## src/rtl/serial_adder_ctrl.sv

```systemverilog
// Bit-serial ripple adder with a valid/ready operand port and a valid/ready result port.
// One full-adder slice is reused for WIDTH cycles, LSB first, then the result is held until taken.
module serial_adder_ctrl #(
    parameter int WIDTH = 8
) (
    input  logic             clk,
    input  logic             rst,
    input  logic             in_valid,
    output logic             in_ready,
    input  logic [WIDTH-1:0] a,
    input  logic [WIDTH-1:0] b,
    input  logic             cin,
    output logic             out_valid,
    input  logic             out_ready,
    output logic [WIDTH-1:0] sum,
    output logic             cout,
    output logic             busy
);

    localparam int CW = $clog2(WIDTH + 1);
    localparam logic [CW-1:0] LAST_CNT = CW'(WIDTH - 1);
    localparam logic [CW-1:0] CNT_ONE  = CW'(1'b1);

    typedef enum logic [1:0] {
        ST_IDLE = 2'd0,
        ST_RUN  = 2'd1,
        ST_DONE = 2'd2
    } state_t;

    function automatic logic fa_sum(input logic x, input logic y, input logic c);
        return x ^ y ^ c;
    endfunction

    function automatic logic fa_carry(input logic x, input logic y, input logic c);
        return (x & y) | (y & c) | (c & x);
    endfunction

    state_t           state_r, state_nx_s;
    logic [WIDTH-1:0] a_sh_r, a_sh_nx_s;
    logic [WIDTH-1:0] b_sh_r, b_sh_nx_s;
    logic [WIDTH-1:0] acc_r, acc_nx_s;
    logic [WIDTH-1:0] sum_r, sum_nx_s;
    logic             cout_r, cout_nx_s;
    logic             carry_r, carry_nx_s;
    logic [CW-1:0]    cnt_r, cnt_nx_s;
    logic             in_ready_r, out_valid_r, busy_r;
    logic             fa_s_s, fa_c_s;
    logic             accept_s, handshake_s;

    assign accept_s    = in_valid && in_ready_r;
    assign handshake_s = out_valid_r && out_ready;
    assign fa_s_s      = fa_sum(a_sh_r[0], b_sh_r[0], carry_r);
    assign fa_c_s      = fa_carry(a_sh_r[0], b_sh_r[0], carry_r);

    // Next-state and datapath next values; operand registers shift right so bit 0 is always the current bit
    always_comb begin
        state_nx_s = state_r;
        a_sh_nx_s  = a_sh_r;
        b_sh_nx_s  = b_sh_r;
        acc_nx_s   = acc_r;
        sum_nx_s   = sum_r;
        cout_nx_s  = cout_r;
        carry_nx_s = carry_r;
        cnt_nx_s   = cnt_r;
        case (state_r)
            ST_IDLE: begin
                if (accept_s) begin
                    state_nx_s = ST_RUN;
                    a_sh_nx_s  = a;
                    b_sh_nx_s  = b;
                    acc_nx_s   = '0;
                    carry_nx_s = cin;
                    cnt_nx_s   = '0;
                end else begin
                    state_nx_s = ST_IDLE;
                end
            end
            ST_RUN: begin
                // Sum bit enters at the MSB so the bit from step i lands at position i after WIDTH steps
                a_sh_nx_s  = a_sh_r >> 1'b1;
                b_sh_nx_s  = b_sh_r >> 1'b1;
                acc_nx_s   = acc_r >> 1'b1;
                acc_nx_s[WIDTH-1] = fa_s_s;
                carry_nx_s = fa_c_s;
                cnt_nx_s   = cnt_r + CNT_ONE;
                if (cnt_r == LAST_CNT) begin
                    state_nx_s = ST_DONE;
                    sum_nx_s   = acc_nx_s;
                    cout_nx_s  = fa_c_s;
                end else begin
                    state_nx_s = ST_RUN;
                end
            end
            ST_DONE: begin
                if (handshake_s) begin
                    state_nx_s = ST_IDLE;
                end else begin
                    state_nx_s = ST_DONE;
                end
            end
            default: begin
                state_nx_s = ST_IDLE;
            end
        endcase
    end

    // State, datapath and registered status outputs
    always_ff @(posedge clk) begin
        if (rst) begin
            state_r     <= ST_IDLE;
            a_sh_r      <= '0;
            b_sh_r      <= '0;
            acc_r       <= '0;
            sum_r       <= '0;
            cout_r      <= 1'b0;
            carry_r     <= 1'b0;
            cnt_r       <= '0;
            in_ready_r  <= 1'b1;
            out_valid_r <= 1'b0;
            busy_r      <= 1'b0;
        end else begin
            state_r     <= state_nx_s;
            a_sh_r      <= a_sh_nx_s;
            b_sh_r      <= b_sh_nx_s;
            acc_r       <= acc_nx_s;
            sum_r       <= sum_nx_s;
            cout_r      <= cout_nx_s;
            carry_r     <= carry_nx_s;
            cnt_r       <= cnt_nx_s;
            in_ready_r  <= (state_nx_s == ST_IDLE);
            out_valid_r <= (state_nx_s == ST_DONE);
            busy_r      <= (state_nx_s != ST_IDLE);
        end
    end

    assign in_ready  = in_ready_r;
    assign out_valid = out_valid_r;
    assign busy      = busy_r;
    assign sum       = sum_r;
    assign cout      = cout_r;

endmodule

```

## config.mk

```make
export PLATFORM = ihp-sg13g2
export DESIGN_NAME = serial_adder_ctrl
export DESIGN_NICKNAME = d
export VERILOG_FILES = /design/src/rtl/serial_adder_ctrl.sv
export SDC_FILE = /design/constraint.sdc
export NUM_CORES = 1
export LEC_CHECK = 0
export BUFFER_PORTS_ARGS = -buffer_cell sg13g2_buf_4
export CELL_PAD_IN_SITES_DETAIL_PLACEMENT = 0
export CELL_PAD_IN_SITES_GLOBAL_PLACEMENT = 1
export CORE_MARGIN = 20
export CORE_UTILIZATION = 46
export CTS_BUF_LIST = sg13g2_buf_4
export CTS_CLUSTER_DIAMETER = 50
export CTS_CLUSTER_SIZE = 8
export DETAILED_ROUTE_END_ITERATION = 12
export PLACE_DENSITY = 0.81
export SETUP_SLACK_MARGIN = 0.02
export SYNTH_ARGS = -nofsm -noshare
export SYNTH_HDL_FRONTEND = slang
export SYNTH_SLANG_ARGS = --single-unit
```

## constraint.sdc

```tcl
create_clock -name clk -period 1.15 [get_ports clk]
set_clock_uncertainty 0.1 [all_clocks]
set_input_delay 0.23 -clock clk [delete_from_list [all_inputs] [get_ports clk]]
set_output_delay 0.23 -clock clk [all_outputs]
set_load 0.01 [all_outputs]
```

## ihp-sg13g2_excerpts/config.mk

```make
# From ihp-sg13g2/config.mk (excerpt)
# A value set with ?= is a default, which the design's own settings replace.
export DONT_USE_CELLS += \
sg13g2_lgcp_1 \
sg13g2_sighold \
sg13g2_slgcp_1 \
sg13g2_dfrbp_2
export IO_PLACER_V ?= Metal2
export IO_PLACER_H ?= Metal3
export MIN_ROUTING_LAYER    ?= Metal2
export MAX_ROUTING_LAYER    ?= Metal5
```

## ihp-sg13g2_excerpts/tech.lef

```lef
# From ihp-sg13g2/lef/sg13g2_tech.lef (excerpt)
LAYER Metal1
  TYPE ROUTING ;
  DIRECTION HORIZONTAL ;
  PITCH 0.42 ;
  WIDTH 0.16 ;
END Metal1
LAYER Metal2
  TYPE ROUTING ;
  DIRECTION VERTICAL ;
  PITCH 0.48 ;
  WIDTH 0.20 ;
END Metal2
LAYER Metal3
  TYPE ROUTING ;
  DIRECTION HORIZONTAL ;
  PITCH 0.42 ;
  WIDTH 0.20 ;
END Metal3
LAYER Metal4
  TYPE ROUTING ;
  DIRECTION VERTICAL ;
  PITCH 0.48 ;
  WIDTH 0.20 ;
END Metal4
LAYER Metal5
  TYPE ROUTING ;
  DIRECTION HORIZONTAL ;
  PITCH 0.42 ;
  WIDTH 0.20 ;
END Metal5
# From ihp-sg13g2/lef/sg13g2_stdcell.lef (excerpt)
SITE CoreSite
  CLASS CORE ;
  SIZE 0.48 BY 3.78 ;
END CoreSite
```

## ihp-sg13g2_excerpts/setRC.tcl

```tcl
# From ihp-sg13g2/setRC.tcl (excerpt)
# Resistance in kohm and capacitance in pF, per um of wire. Final timing uses extracted values instead.
set_layer_rc -layer Metal2 -resistance 2.53519E-03 -capacitance 1.69121E-04
set_layer_rc -layer Metal3 -resistance 1.54329E-03 -capacitance 1.82832E-04
set_layer_rc -layer Metal4 -resistance 6.31424E-04 -capacitance 1.66454E-04
set_layer_rc -layer Metal5 -resistance 6.84051E-04 -capacitance 8.57431E-05
set_wire_rc -signal -resistance 2.07259E-03 -capacitance 1.73072E-04
set_wire_rc -clock -resistance 2.48603E-03 -capacitance 1.44812E-04
```

## ihp-sg13g2_excerpts/cells.lib

```liberty
/* An excerpt, not the whole library; the values are those that the flow read. Cells: for some kinds
   of gate, the type with the most total area after synthesis of the first run. It also covers part
   of the worst setup path after layout of the first run. Delay tables are given for some arcs of
   that path. Other cells, attributes and tables are omitted. */
/* ihp-sg13g2/lib/sg13g2_stdcell_typ_1p20V_25C.lib */
library (sg13g2_stdcell_typ_1p20V_25C) {
  delay_model : table_lookup;
  capacitive_load_unit (1,pf);
  leakage_power_unit : "1pW";
  time_unit : "1ns";
  voltage_unit : "1V";
  nom_temperature : 25;
  nom_voltage : 1.2;
  operating_conditions (sg13g2_stdcell_typ_1p20V_25C) {
    process : 1;
    temperature : 25;
    voltage : 1.2;
  }
  lu_table_template (TIMING_DELAY_7x7ds1) {
    variable_1 : input_net_transition;
    variable_2 : total_output_net_capacitance;
  }
  cell (sg13g2_buf_1) {
    area : 7.2576;
    pin (X) {
      direction : "output";
      function : "A";
      timing () {
        related_pin : "A";
        timing_sense : positive_unate;
        timing_type : combinational;
        cell_fall (TIMING_DELAY_7x7ds1) {
          index_1 ("0.0186, 0.0966, 0.174, 0.3294, 0.6408, 1.263, 2.5074");
          index_2 ("0.001, 0.0234, 0.039, 0.0648, 0.108, 0.18, 0.3");
          values ( \
            "0.0526983, 0.107891, 0.142774, 0.200168, 0.296146, 0.455843, 0.722237", \
            "0.0854813, 0.142136, 0.177085, 0.234525, 0.330515, 0.491617, 0.756459", \
            "0.105421, 0.163464, 0.198522, 0.256115, 0.352066, 0.511884, 0.778005", \
            "0.132725, 0.194589, 0.229552, 0.287209, 0.383192, 0.54323, 0.809102", \
            "0.16867, 0.237272, 0.27227, 0.32979, 0.425438, 0.585066, 0.851331", \
            "0.212305, 0.292907, 0.329177, 0.387075, 0.482603, 0.641712, 0.908017", \
            "0.262584, 0.362418, 0.402889, 0.463657, 0.559591, 0.719389, 0.985341" \
          );
        }
      }
    }
    pin (A) {
      direction : "input";
      capacitance : 0.00226339;
      rise_capacitance : 0.00229273;
      fall_capacitance : 0.00223405;
    }
  }
  cell (sg13g2_dfrbpq_1) {
    area : 48.9888;
    cell_leakage_power : 510.516;
    pin (Q) {
      direction : "output";
      function : "IQ";
      timing () {
        related_pin : "CLK";
        timing_sense : non_unate;
        timing_type : rising_edge;
        cell_rise (TIMING_DELAY_7x7ds1) {
          index_1 ("0.0186, 0.0966, 0.174, 0.3294, 0.6408, 1.263, 2.5074");
          index_2 ("0.001, 0.0234, 0.039, 0.0648, 0.108, 0.18, 0.3");
          values ( \
            "0.156312, 0.221556, 0.264872, 0.336742, 0.456284, 0.655461, 0.98727", \
            "0.193883, 0.259702, 0.303134, 0.374646, 0.494267, 0.693571, 1.02603", \
            "0.219552, 0.28525, 0.328671, 0.400172, 0.519756, 0.718981, 1.05283", \
            "0.258003, 0.323679, 0.367198, 0.438686, 0.558207, 0.75734, 1.0894", \
            "0.313349, 0.378983, 0.422406, 0.494019, 0.613563, 0.812697, 1.14462", \
            "0.389671, 0.455303, 0.498808, 0.570266, 0.689911, 0.889149, 1.22102", \
            "0.492522, 0.55849, 0.601935, 0.673454, 0.793027, 0.992345, 1.32417" \
          );
        }
      }
    }
    pin (CLK) {
      direction : "input";
      capacitance : 0.00276968;
      rise_capacitance : 0.00296935;
      fall_capacitance : 0.00253673;
    }
    pin (D) {
      direction : "input";
      capacitance : 0.00141962;
      rise_capacitance : 0.00140953;
      fall_capacitance : 0.00142972;
    }
    pin (RESET_B) {
      direction : "input";
      capacitance : 0.00508666;
      rise_capacitance : 0.00509659;
      fall_capacitance : 0.00507838;
    }
    ff (IQ,IQN) {
      clear : "RESET_B'";
      clocked_on : "CLK";
      next_state : "D";
    }
  }
  cell (sg13g2_mux2_1) {
    area : 18.144;
    cell_leakage_power : 246.339;
    pin (X) {
      direction : "output";
      function : "(!S*A0)+(S*A1)";
    }
    pin (A0) {
      direction : "input";
      capacitance : 0.00278055;
      rise_capacitance : 0.00282301;
      fall_capacitance : 0.00273808;
    }
    pin (A1) {
      direction : "input";
      capacitance : 0.00288461;
      rise_capacitance : 0.0029269;
      fall_capacitance : 0.00284232;
    }
    pin (S) {
      direction : "input";
      capacitance : 0.00505031;
      rise_capacitance : 0.00509659;
      fall_capacitance : 0.00500403;
    }
  }
  cell (sg13g2_nor2_1) {
    area : 7.2576;
    cell_leakage_power : 82.9235;
    pin (Y) {
      direction : "output";
      function : "!(A+B)";
      timing () {
        related_pin : "B";
        timing_sense : negative_unate;
        timing_type : combinational;
        cell_fall (TIMING_DELAY_7x7ds1) {
          index_1 ("0.0186, 0.0966, 0.174, 0.3294, 0.6408, 1.263, 2.5074");
          index_2 ("0.001, 0.0234, 0.039, 0.0648, 0.108, 0.18, 0.3");
          values ( \
            "0.0219387, 0.0737406, 0.108211, 0.165142, 0.260506, 0.419373, 0.68405", \
            "0.0431965, 0.119781, 0.157191, 0.215366, 0.310773, 0.469518, 0.734276", \
            "0.0545436, 0.154157, 0.198188, 0.261703, 0.359724, 0.518755, 0.783124", \
            "0.0688692, 0.205559, 0.262306, 0.339533, 0.449556, 0.615191, 0.880689", \
            "0.0873237, 0.280785, 0.358076, 0.459941, 0.597672, 0.790102, 1.0737", \
            "0.10902, 0.384406, 0.495475, 0.63532, 0.822689, 1.06863, 1.40788", \
            "0.131103, 0.515321, 0.67762, 0.882984, 1.14255, 1.48329, 1.92656" \
          );
        }
      }
    }
    pin (A) {
      direction : "input";
      capacitance : 0.00304068;
      rise_capacitance : 0.00301218;
      fall_capacitance : 0.00306918;
    }
    pin (B) {
      direction : "input";
      capacitance : 0.00291906;
      rise_capacitance : 0.00299277;
      fall_capacitance : 0.00284534;
    }
  }
}
```

After elaboration in Yosys (flattened, before gate mapping):

Cells that the tools add are included.

* memories: 0
* ROM bits: 0
* bits in writable memories: 0
* output and inout bits: 12
* register bits: 43
* bits in latches: 0
* input port bits: 21

* shifts and indexed selects: 0
* div/mod/pow operators: 0
* equal/unequal tests: 5
* bitwise gates (word level): 7
* reductions and logical operators: 8
* order comparisons: 0
* add/subtract/negate cells: 1
* multiplexer cells: 14
* multiply operators: 0

Operators by type and width (number)
* 8-bit case mux with 2 select lines: 3
* 8-bit two-way mux: 3
* 4-bit case mux with 2 select lines: 1
* 2-bit case mux with 3 select lines: 1
* 4-bit by 1-bit adder with 4-bit output (second input constant): 1
* 2-bit equality test (second input constant): 2
* 4-bit by 3-bit equality test with 1-bit output (second input constant): 1
* 2-bit zero test: 2
* 2-bit two-way mux: 2
* 4-bit two-way mux: 1
* 2-bit AND reduction: 2
* 2-bit nonzero test: 2
* 1-bit AND: 3
* 2-bit by 1-bit equality test with 1-bit output (second input constant): 1
* 1-bit logical AND: 2
* 1-bit two-way mux: 2
* 2-bit inequality test (second input constant): 1
* 1-bit bitwise OR: 2
* 1-bit case mux with 2 select lines: 1
* 1-bit bitwise XOR: 2

Depth between registers and ports, before layout:

Gate-level depths: netlist of the first run.

* word-level depth: 4
* gate-level depth with buffers: 6
* depth with buffers taken out: 4

Worst setup path before layout of the first run:

OpenSTA, ideal clock, no wires.

* path type: reg-to-reg
* from: register cnt_r[0]
* to: register cout_r, in the netlist cout
* cell stages (with the launch flop): 6
* setup slack: 145 ps
* arrival time: 780 ps
* setup time: 125 ps
* buffers on the path: 1
* path through: dfrbpq_1 -> nand3_1 -> or3_2 -> buf_4 -> nor2_1 -> nor3_2

* word-level cells in the longest chain between the ends: 2

Ends and longest elaborated chain
* start: declaration: RTL line 45 `logic [CW-1:0] cnt_r, cnt_nx_s;`
* start signal: assignment: RTL line 129 `cnt_r <= cnt_nx_s;`
* 4-bit by 3-bit equality test with 1-bit output: RTL line 86 `if (cnt_r == LAST_CNT) begin`
* 2-bit AND reduction (no source line)
* end signal: assignment: RTL line 127 `cout_r <= cout_nx_s;`
* end: declaration: RTL line 43 `logic cout_r, cout_nx_s;`

Every way passes these cells.
A chain may end at the register's enable or synchronous reset.

Worst setup path in the final report of the first run:

* from: register cnt_r[1]
* to: register cout_r, in the netlist cout

The elaborated chain is that of the path after synthesis.

Cells and area after synthesis of the first run, for the excerpt's cell types:

Cells by type
* dfrbpq_1: number 41, total area 2008.5 um^2
* nor2_1: number 43, total area 312.1 um^2
* mux2_1: number 15, total area 272.2 um^2
* buf_1: number 5, total area 36.3 um^2
* types not in the excerpt (22): number 94, total area 894.2 um^2
* all cells: number 198, total area 3523.2 um^2

Worst setup path after layout of the first run, arc by arc:

Loads are pin plus wire capacitance. Wire resistance can move a delay away from a plain table lookup.

* path type: reg-to-reg
* clock arrival at the launching flip-flop: 0.2275 ns

Arc by arc
* dfrbpq_1: timing arc CLK -> Q, edge in and out rise -> rise, input wire delay 0.0000 ns, input slew 0.0416 ns, load capacitance 0.0191 pF, cell delay 0.2201 ns, output arrival 0.4477 ns
* nand3_1: timing arc A -> Y, edge in and out rise -> fall, input wire delay 0.0002 ns, input slew 0.0850 ns, load capacitance 0.0118 pF, cell delay 0.1359 ns, output arrival 0.5838 ns
* buf_1: timing arc A -> X, edge in and out fall -> fall, input wire delay 0.0002 ns, input slew 0.1235 ns, load capacitance 0.0083 pF, cell delay 0.1110 ns, output arrival 0.6949 ns
* nor3_2: timing arc B -> Y, edge in and out fall -> rise, input wire delay 0.0001 ns, input slew 0.0374 ns, load capacitance 0.0071 pF, cell delay 0.0979 ns, output arrival 0.7930 ns
* buf_2: timing arc A -> X, edge in and out rise -> rise, input wire delay 0.0000 ns, input slew 0.0849 ns, load capacitance 0.0286 pF, cell delay 0.1302 ns, output arrival 0.9233 ns
* nor2_1: timing arc B -> Y, edge in and out rise -> fall, input wire delay 0.0008 ns, input slew 0.0688 ns, load capacitance 0.0068 pF, cell delay 0.0533 ns, output arrival 0.9773 ns
* nor3_2: timing arc B -> Y, edge in and out fall -> rise, input wire delay 0.0001 ns, input slew 0.0366 ns, load capacitance 0.0027 pF, cell delay 0.0779 ns, output arrival 1.0553 ns

* arrival time: 1.0553 ns
* data required time: 1.1572 ns
* setup slack: 0.1018 ns

==> flow_metrics.py, run 1 <==
metrics = {
    "synth": {
        "ys_seq_area_share_pct": 57.0,
        "synthCells": 198,
        "synth_cell_types": 26,
        "synth.avg_cell_area_um2": 17.8,
        "ys.warnings.count": 1,
        "ys_ff_latch": 41,
        "syn-cell-area_um2": 3520,
    },
    "timing": {
        "hold_ws_ns": 0.0641,
        "rsz0062_at_grt": "yes",
        "slew_viol_final": 0,
        "period_needed_ns": 1.05,
        "drv_fanout": 0,
        "fin_crit_sh_pct": 91.1,
        "relSlewSlack_pct": 89.2,
        "fmax_ghz": 0.954,
        "timing_hold_violations_final": 0,
        "worst-slew-pin-transition_ns": 0.270,
        "setup_tns_ns": 0,
        "setup_violations": 0,
    },
    "worst_setup_path": {
        "required_ns": 1.16,
        "worst-endpoint-arrival_ns": 1.06,
        "critical_path_class": "flip-flop to flip-flop",
        "max_stage_delay_ns": 0.22,
        "path_common_cell": "nor3_2",
        "path_max_fanout": 5,
        "r2r-end": "cout$_SDFFE_PP0P_",
        "slowest_stage": "dfrbpq_1",
        "worst_setup_path_end_kind": "flip-flop",
        "rr_startpoint": "cnt_r[1]$_SDFFE_PP0P_",
        "path_cells": "nand3_1 -> buf_1 -> nor3_2 -> buf_2 -> nor2_1 -> nor3_2",
        "reg2reg_slack_ns": 0.10,
        "reg2regPathDepth": 6,
        "startpoint_type": "flip-flop",
    },
    "grt": {
        "grt_pass1_wl_mm": 9.77,
        "grt_overflow": 0,
        "grt_pass1_vias": 1635,
        "grtUsageTotal_pct": 5.51,
        "grt_antenna_before_repair": 0,
        "use_metal4_pct": 0,
        "grt_max_degree": 9,
        "busiest_layer": "Metal2",
        "gr-usage-metal2_pct": 13.6,
        "use_metal3_pct": 8.95,
    },
    "die": {
        "well_tap_count": 0,
        "start_util_pct": 48.5,
        "die_w_um": 128,
        "die-height_um": 128,
        "coreArea_um2": 7260,
        "die_area_um2": 16300,
        "rows": 22,
        "ios": 33,
    },
    "route": {
        "post_drt_wl_per_cell_um": 19.5,
        "drc": 0,
        "drt_iter0_drc": 52,
        "avgViaCountPerCell": 5.03,
        "ant_nets": 0,
        "vias": 1524,
        "drt_pass1_iterations": 4,
        "routed_wl_mm": 5.92,
    },
    "final_layout": {
        "nets": 319,
        "layout-drive-gt1-share_pct": 19.5,
        "post-route-util_pct": 63.3,
        "n_antenna_cell": 0,
        "synthToLayoutAreaGrowth_pct": 30.5,
        "stdcell_area_um2": 4600,
    },
    "hold_path": {
        "hp-start": "rst",
        "hp-class": "primary input to flip-flop",
        "holdPathEnd": "cnt_r[0]$_SDFFE_PP0P_",
        "hold_path_depth": 2,
    },
    "clocking": {
        "cts_tree": "done",
        "clkSlewWorstSetupHoldPaths_ns": 0.04,
        "htreeDepth": 3,
        "cts_buffers": 9,
        "clockRootBuffer": "buf_4",
        "cts_buffer_depth": 2,
        "cts_sinks": 41,
        "hold_buffers": 0,
        "clk_latency_ns": 0.23,
    },
    "power_and_ir_drop": {
        "powerDensity_nw_per_um2": 646,
        "peakVddDrop_uv": 7880,
        "total_leakage_power_nw": 189,
    },
    "placement": {
        "placed_area_um2": 4420,
        "dp.final_hpwl_mm": 4.64,
        "io_buffers": 32,
        "place_congestion": 0.472,
    },
    "run": {
        "drv_cap": 0,
    },
    "outcome": {
        "status": "finished clean",
    },
}
registers in the layout (all words and copies together), names as in the netlist:
signal	count
sum	8
in_ready	1
b_sh_r	8
cout	1
acc_r	7
carry_r	1
state_r	2
busy	1
cnt_r	4
a_sh_r	8
report_power, final:
part / total, mW / internal (mW) / switching, mW
Sequential: 2.04 / 2.01 / 0.0277
Clock: 0.639 / 0.305 / 0.333
Combinational: 0.296 / 0.157 / 0.139
synthesized netlist by cell type (all sizes together):
cell / instances / area, µm²
a22oi: 9 / 97.6
mux2: 15 / 272
o21ai: 4 / 36.3
nand2: 18 / 131
a21oi: 18 / 163
nor2b: 2 / 18.1
inv: 4 / 21.8
nand3b: 1 / 12.7
nor3: 17 / 169
and3: 1 / 12.7
nand4: 1 / 10.9
xnor2: 2 / 29.0
nand2b: 1 / 9.07
and2: 3 / 27.2
tiehi: 1 / 7.26
buf: 12 / 131
nor2: 43 / 312
nand3: 2 / 18.1
dfrbpq: 41 / 2010
or3: 2 / 27.2
or2: 1 / 9.07
cells in the final DEF (no fill, tap or decap), drive strengths merged:
| cell | n |
|---|---|
| a21oi | 18 |
| a22oi | 9 |
| and2 | 3 |
| and3 | 1 |
| buf | 70 |
| dfrbpq | 41 |
| inv | 11 |
| mux2 | 15 |
| nand2 | 18 |
| nand2b | 1 |
| nand3 | 2 |
| nand3b | 1 |
| nand4 | 1 |
| nor2 | 43 |
| nor2b | 2 |
| nor3 | 17 |
| o21ai | 4 |
| or2 | 1 |
| or3 | 2 |
| tiehi | 41 |
| xnor2 | 2 |
repair_timing:
action                                  in CTS  in global routing
gates resized for setup                      0                  4
setup buffers                                0                  1
endpoints found under the setup margin       0                 13
per-stage QoR:
step	setup slack, ns	cells	total power [mW]
after floorplan	0.145	238	2.24
after global placement	0.0496	286	2.36
after detailed placement	0.0441	286	2.36
after CTS	0.0348	302	2.99
after global routing	0.000719	303	3.09
final	0.102	303	2.97
final cells by class:
class	count	area [µm²]
Multi-Input combinational cell	140	1360
Sequential cell	41	2010
Inverter	4	21.8
Tie cell	41	298
Fill cell	383	2670
Timing Repair Buffer	61	746
Clock inverter	7	38.1
Clock buffer	9	131
kinds of logic after synthesis:
logic type	share of synthesized area, %
AO/OA/AOI/OAI	8.44
XOR/XNOR	0.824
buffers and inverters	4.33
flip-flops	57.0
multiplexers	7.72
other	0.206
AND/OR/NAND/NOR	21.5
metal layers:
metal | vias to the layer above | share of wire [%] | wire, µm
Metal1 | 866 | - | -
Metal3 | 8 | 46 | 2720
Metal5 | - | 0 | 0
Metal4 | 0 | 0.61 | 36
Metal2 | 650 | 53 | 3170
worst max-delay path by stage:
stage,start,endpoint,slack [ns],depth (start not counted)
2_1_floorplan,cnt_r[0]$_SDFFE_PP0P_,cout$_SDFFE_PP0P_,0.15,5
3_3_place_gp,cnt_r[1]$_SDFFE_PP0P_,sum[2]$_SDFFE_PP0P_,0.05,5
3_5_place_dp,cnt_r[1]$_SDFFE_PP0P_,sum[0]$_SDFFE_PP0P_,0.04,5
4_1_cts,cnt_r[1]$_SDFFE_PP0P_,sum[0]$_SDFFE_PP0P_,0.03,5
5_1_grt,cnt_r[1]$_SDFFE_PP0P_,sum[7]$_SDFFE_PP0P_,0.0007,6
6_report,cnt_r[1]$_SDFFE_PP0P_,cout$_SDFFE_PP0P_,0.10,6
worst max-delay path: cells and delay by family, from the launching register on:
kind	cells	cell delay [ns]
buffers and inverters	2	0.24
DFF	1	0.22
and+or+nand+nor	4	0.37
No activity file was read; power rests on OpenSTA's default activity.
==> run 2: changes to the inputs <==
- CELL_PAD_IN_SITES_DETAIL_PLACEMENT: 0 -> not set
- CELL_PAD_IN_SITES_GLOBAL_PLACEMENT: 1 -> not set
- CORE_UTILIZATION: 46 -> 53
- PLACE_DENSITY: 0.81 -> 0.76
==> flow_metrics.py, run 2 (same netlist as run 1, synthesis figures left out) <==
metrics = {
    "route": {
        "avgViaCountPerCell": 5.10,
        "routed_wl_mm": 5.90,
        "drt_iter0_drc": 87,
        "drc": 0,
        "vias": 1551,
        "drt_pass1_iterations": 4,
        "ant_nets": 0,
        "post_drt_wl_per_cell_um": 19.4,
    },
    "worst_setup_path": {
        "required_ns": 1.15,
        "rr_startpoint": "cnt_r[1]$_SDFFE_PP0P_",
        "worst_setup_path_end_kind": "flip-flop",
        "critical_path_class": "flip-flop to flip-flop",
        "worst-endpoint-arrival_ns": 1.03,
        "path_max_fanout": 6,
        "crit_path_end": "sum[5]$_SDFFE_PP0P_",
        "reg2regPathDepth": 5,
        "startpoint_type": "flip-flop",
        "reg2reg_slack_ns": 0.12,
        "crit_start": "cnt_r[1]$_SDFFE_PP0P_",
        "r2r-end": "sum[5]$_SDFFE_PP0P_",
    },
    "timing": {
        "fmax_ghz": 0.966,
        "timing_hold_violations_final": 0,
        "setup_tns_ns": 0,
        "setup_violations": 0,
        "drv_fanout": 0,
        "period_needed_ns": 1.03,
        "slew_viol_final": 0,
        "hold_ws_ns": 0.160,
        "rsz0062_at_grt": "yes",
        "relSlewSlack_pct": 93.0,
        "worst-slew-pin-transition_ns": 0.175,
        "fin_crit_sh_pct": 90.0,
    },
    "run": {
        "drv_cap": 0,
    },
    "die": {
        "rows": 20,
        "ios": 33,
        "die_area_um2": 14800,
        "die-height_um": 122,
        "well_tap_count": 0,
        "coreArea_um2": 6130,
        "die_w_um": 122,
        "start_util_pct": 57.5,
    },
    "clocking": {
        "clk_latency_ns": 0.22,
        "cts_sinks": 41,
        "cts_tree": "done",
        "htreeDepth": 3,
        "clkSlewWorstSetupHoldPaths_ns": 0.05,
        "cts_buffers": 9,
        "clockRootBuffer": "buf_4",
        "cts_buffer_depth": 2,
    },
    "final_layout": {
        "multi_input_area_um2": 1370,
        "final.fill_count": 294,
        "layout-drive-gt1-share_pct": 18.8,
        "post-route-util_pct": 74.9,
        "regArea_um2": 2010,
        "finalNonFillerCells": 304,
        "n_antenna_cell": 0,
        "nets": 320,
        "final_common_cell": "buf_4",
        "layout_common_cells": "buf_4, nor2_1, tiehi",
        "synthToLayoutAreaGrowth_pct": 30.4,
    },
    "placement": {
        "place_congestion": 0.480,
        "dp.final_hpwl_mm": 4.66,
        "io_buffers": 32,
        "dpl.cell_count": 286,
    },
    "grt": {
        "grt_antenna_before_repair": 0,
        "grt_pass1_vias": 1668,
        "grt_max_degree": 9,
        "grt_overflow": 0,
        "grt_pass1_wl_mm": 9.71,
        "grtUsageTotal_pct": 5.93,
    },
    "power_and_ir_drop": {
        "peakVddDrop_uv": 5140,
        "powerDensity_nw_per_um2": 645,
        "total_leakage_power_nw": 120,
    },
    "hold_path": {
        "hp-class": "primary input to flip-flop",
    },
    "outcome": {
        "status": "finished clean",
    },
}
==> run 2: stage by stage <==
stage	total power, mW	instance area, µm²	setup WS, ns
6_report	2.96	4590	0.115
5_1_grt	3.08	4590	0.00853
4_1_cts	2.98	4570	0.0373
3_5_place_dp	2.35	4400	0.0158
3_3_place_gp	2.34	4400	0.0548
2_1_floorplan	2.24	3810	0.145
==> run 2: area by class of cell <==
type | count | area share (%)
clock inverter | 7 | 0.829
inverter | 4 | 0.474
multi-input combinational | 140 | 29.7
clock buffer | 9 | 2.84
sequential | 41 | 43.8
timing repair buffer | 62 | 15.8
tie | 41 | 6.48
==> run 2: critical path, cell delays in order, from the launching register on <==
cell and delay [ns]:
dfrbpq_2 0.21, nand3_1 0.14, or3_2 0.24, buf_1 0.11, nand2_1 0.05, a21oi_1 0.06
==> run 2: routing by layer <==
| metal | vias up | global-route usage [%] | wire [µm] |
|---|---|---|---|
| Metal5 | - | 0 | 0 |
| Metal4 | 0 | 0 | 62 |
| Metal3 | 15 | 9.81 | 2650 |
| Metal2 | 666 | 14.5 | 3190 |
| Metal1 | 870 | - | - |
==> run 2: timing repair <==
| action | CTS | global route |
|---|---|---|
| setup endpoints to repair | 0 | 27 |
| resized for setup | 0 | 5 |
| hold buffers | 0 | 0 |
| setup buffers | 0 | 2 |
==> run 2: how the worst min path moves through the flow <==
stage,from,endpoint,slack (ns),cells past startpoint
2_1_floorplan,acc_r[1]$_SDFFE_PP0P_,sum[0]$_SDFFE_PP0P_,0.17,2
3_3_place_gp,acc_r[1]$_SDFFE_PP0P_,sum[0]$_SDFFE_PP0P_,0.18,2
3_5_place_dp,acc_r[1]$_SDFFE_PP0P_,sum[0]$_SDFFE_PP0P_,0.20,2
4_1_cts,out_ready,state_r[1]$_SDFF_PP0_,0.15,3
5_1_grt,rst,acc_r[2]$_SDFFE_PP0P_,0.15,3
6_report,rst,sum[2]$_SDFFE_PP0P_,0.16,3
==> run 2: power by group <==
part           internal (mW)  switching, mW  total (mW)
combinational          0.147          0.139       0.286
clock                  0.306          0.333       0.639
sequential              2.01         0.0288        2.04
total                   2.46          0.501        2.96
==> run 3: changes to the inputs <==
- CORE_ASPECT_RATIO: not set -> 1.1
- CORE_UTILIZATION: 53 -> 52
- PLACE_DENSITY: 0.76 -> 0.78
- clock period: 1.15 -> 0.95 ns (I/O delays scaled with it)
==> flow_metrics.py, run 3 (same netlist as run 1, synthesis figures left out) <==
metrics = {
    "worst_setup_path": {
        "r2r-end": "sum[1]$_SDFFE_PP0P_",
        "critical_path_class": "flip-flop to flip-flop",
        "reg2reg_slack_ns": -0.08,
        "path_cells": "nand2b_1 -> buf_4 -> nor3_2 -> buf_8 -> nand2_2 -> a21oi_2",
        "reg2regPathDepth": 6,
        "max_stage_delay_ns": 0.20,
        "required_ns": 0.95,
        "worst_setup_path_end_kind": "flip-flop",
        "worst-endpoint-arrival_ns": 1.03,
        "startpoint_type": "flip-flop",
        "path_max_fanout": 7,
        "rr_startpoint": "state_r[1]$_SDFF_PP0_",
        "slowest_stage": "dfrbpq_2",
    },
    "final_layout": {
        "stdcell_area_um2": 4940,
        "n_antenna_cell": 0,
        "layout-drive-gt1-share_pct": 30.0,
        "post-route-util_pct": 75.9,
        "nets": 336,
        "synthToLayoutAreaGrowth_pct": 40.1,
        "layout_common_cells": "buf_4, tiehi, nor2_1",
        "final_common_cell": "buf_4",
        "finalNonFillerCells": 320,
    },
    "grt": {
        "grt_max_degree": 9,
        "grt_antenna_before_repair": 0,
        "grt_pass1_vias": 1734,
        "grt_overflow": 0,
        "grt_pass1_wl_mm": 10.9,
        "grtUsageTotal_pct": 6.59,
    },
    "timing": {
        "timing_hold_violations_final": 0,
        "fmax_ghz": 0.970,
        "setup_tns_ns": -1.15,
        "drv_fanout": 0,
        "worst-slew-pin-transition_ns": 0.168,
        "setup_violations": 30,
        "worst_slack_ns": -0.0812,
        "fin_crit_sh_pct": 109,
        "period_needed_ns": 1.03,
        "relSlewSlack_pct": 93.3,
        "slew_viol_final": 0,
        "rsz0062_at_grt": "yes",
    },
    "outcome": {
        "failed_checks": "negative setup slack",
        "status": "finished with violations",
    },
    "clocking": {
        "hold_buffers": 0,
        "htreeDepth": 3,
        "clockRootBuffer": "buf_4",
        "clk_latency_ns": 0.22,
        "clkSlewWorstSetupHoldPaths_ns": 0.04,
        "cts_tree": "done",
        "cts_sinks": 41,
        "cts_buffer_depth": 2,
        "cts_buffers": 9,
    },
    "placement": {
        "io_buffers": 32,
        "placed_area_um2": 4560,
        "place_congestion": 0.502,
        "dp.final_hpwl_mm": 4.98,
        "dpl.cell_count": 299,
    },
    "power_and_ir_drop": {
        "peakVddDrop_uv": 6910,
        "power_mw": 3.67,
        "total_leakage_power_nw": 132,
        "powerDensity_nw_per_um2": 743,
    },
    "hold_path": {
        "hp-start": "rst",
        "hp-class": "primary input to flip-flop",
        "hold_path_depth": 2,
        "holdPathEnd": "b_sh_r[5]$_SDFFE_PP0P_",
    },
    "route": {
        "post_drt_wl_per_cell_um": 21.1,
        "drt_iter0_drc": 60,
        "avgViaCountPerCell": 4.99,
        "vias": 1596,
        "drc": 0,
        "routed_wl_mm": 6.75,
        "drt_pass1_iterations": 4,
        "ant_nets": 0,
    },
    "die": {
        "ios": 33,
        "die_w_um": 118,
        "die-height_um": 126,
        "die_area_um2": 15000,
        "well_tap_count": 0,
        "coreArea_um2": 6510,
        "start_util_pct": 54.2,
        "rows": 22,
    },
    "run": {
        "drv_cap": 0,
    },
}
==> run 3: cell types whose count changed in the layout (fill, tap and decap cells not counted), sizes merged <==
cell | previous run | this run
buf | 71 | 87
==> run 3: layer usage <==
metal   GRT usage (%)  routed length (µm)  up-vias
Metal1              -                   -      901
Metal2           18.5                4010      670
Metal3           9.11                2590       25
Metal4         0.0323                 147        0
Metal5              0                   0        -
==> run 3: power by group <==
group          total, mW  internal, mW  switching (mW)
clock network      0.775         0.370           0.404
registers           2.47          2.44          0.0344
logic              0.423         0.227           0.196
==> run 3: what timing repair did <==
item,4_1_cts,5_1_grt
hold endpoints to repair,0,0
setup endpoints to repair,39,42
setup buffers,6,1
gates resized for setup,21,18
pin swaps,9,10
==> run 3: how the worst max path moves through the flow <==
stage | depth (start not counted) | end | slack (ns) | from
after global routing | 6 | sum[0]$_SDFFE_PP0P_ | -0.12 | cnt_r[0]$_SDFFE_PP0P_
after floorplan | 5 | cout$_SDFFE_PP0P_ | -0.03 | cnt_r[0]$_SDFFE_PP0P_
after detailed placement | 6 | acc_r[5]$_SDFFE_PP0P_ | -0.09 | in_valid
final | 6 | sum[1]$_SDFFE_PP0P_ | -0.08 | state_r[1]$_SDFF_PP0_
after global placement | 6 | b_sh_r[6]$_SDFFE_PP0P_ | -0.06 | in_valid
after CTS | 6 | sum[7]$_SDFFE_PP0P_ | -0.06 | cnt_r[0]$_SDFFE_PP0P_
==> run 3: cell type report <==
type,instances,area (µm²)
Inverter,4,27.2
Multi-Input combinational cell,140,1450
Sequential cell,41,2020
Tie cell,41,298
Clock buffer,9,131
Timing Repair Buffer,78,978
Fill cell,295,1570
Clock inverter,7,38.1
==> run 3: metrics by stage <==
step / hold WS, ns / setup WS [ns]
final: 0.0376 / -0.0812
after global routing: 0.0218 / -0.124
after CTS: 0.0279 / -0.0644
after detailed placement: 0.189 / -0.0943
after global placement: 0.182 / -0.0622
after floorplan: 0.180 / -0.0312
==> run 3: critical path, delay by kind of cell, from the launching register on <==
kind,cells,cell delay (ns)
flops,1,0.20
buf+inv,2,0.23
simple gates,3,0.31
compound gates,1,0.07
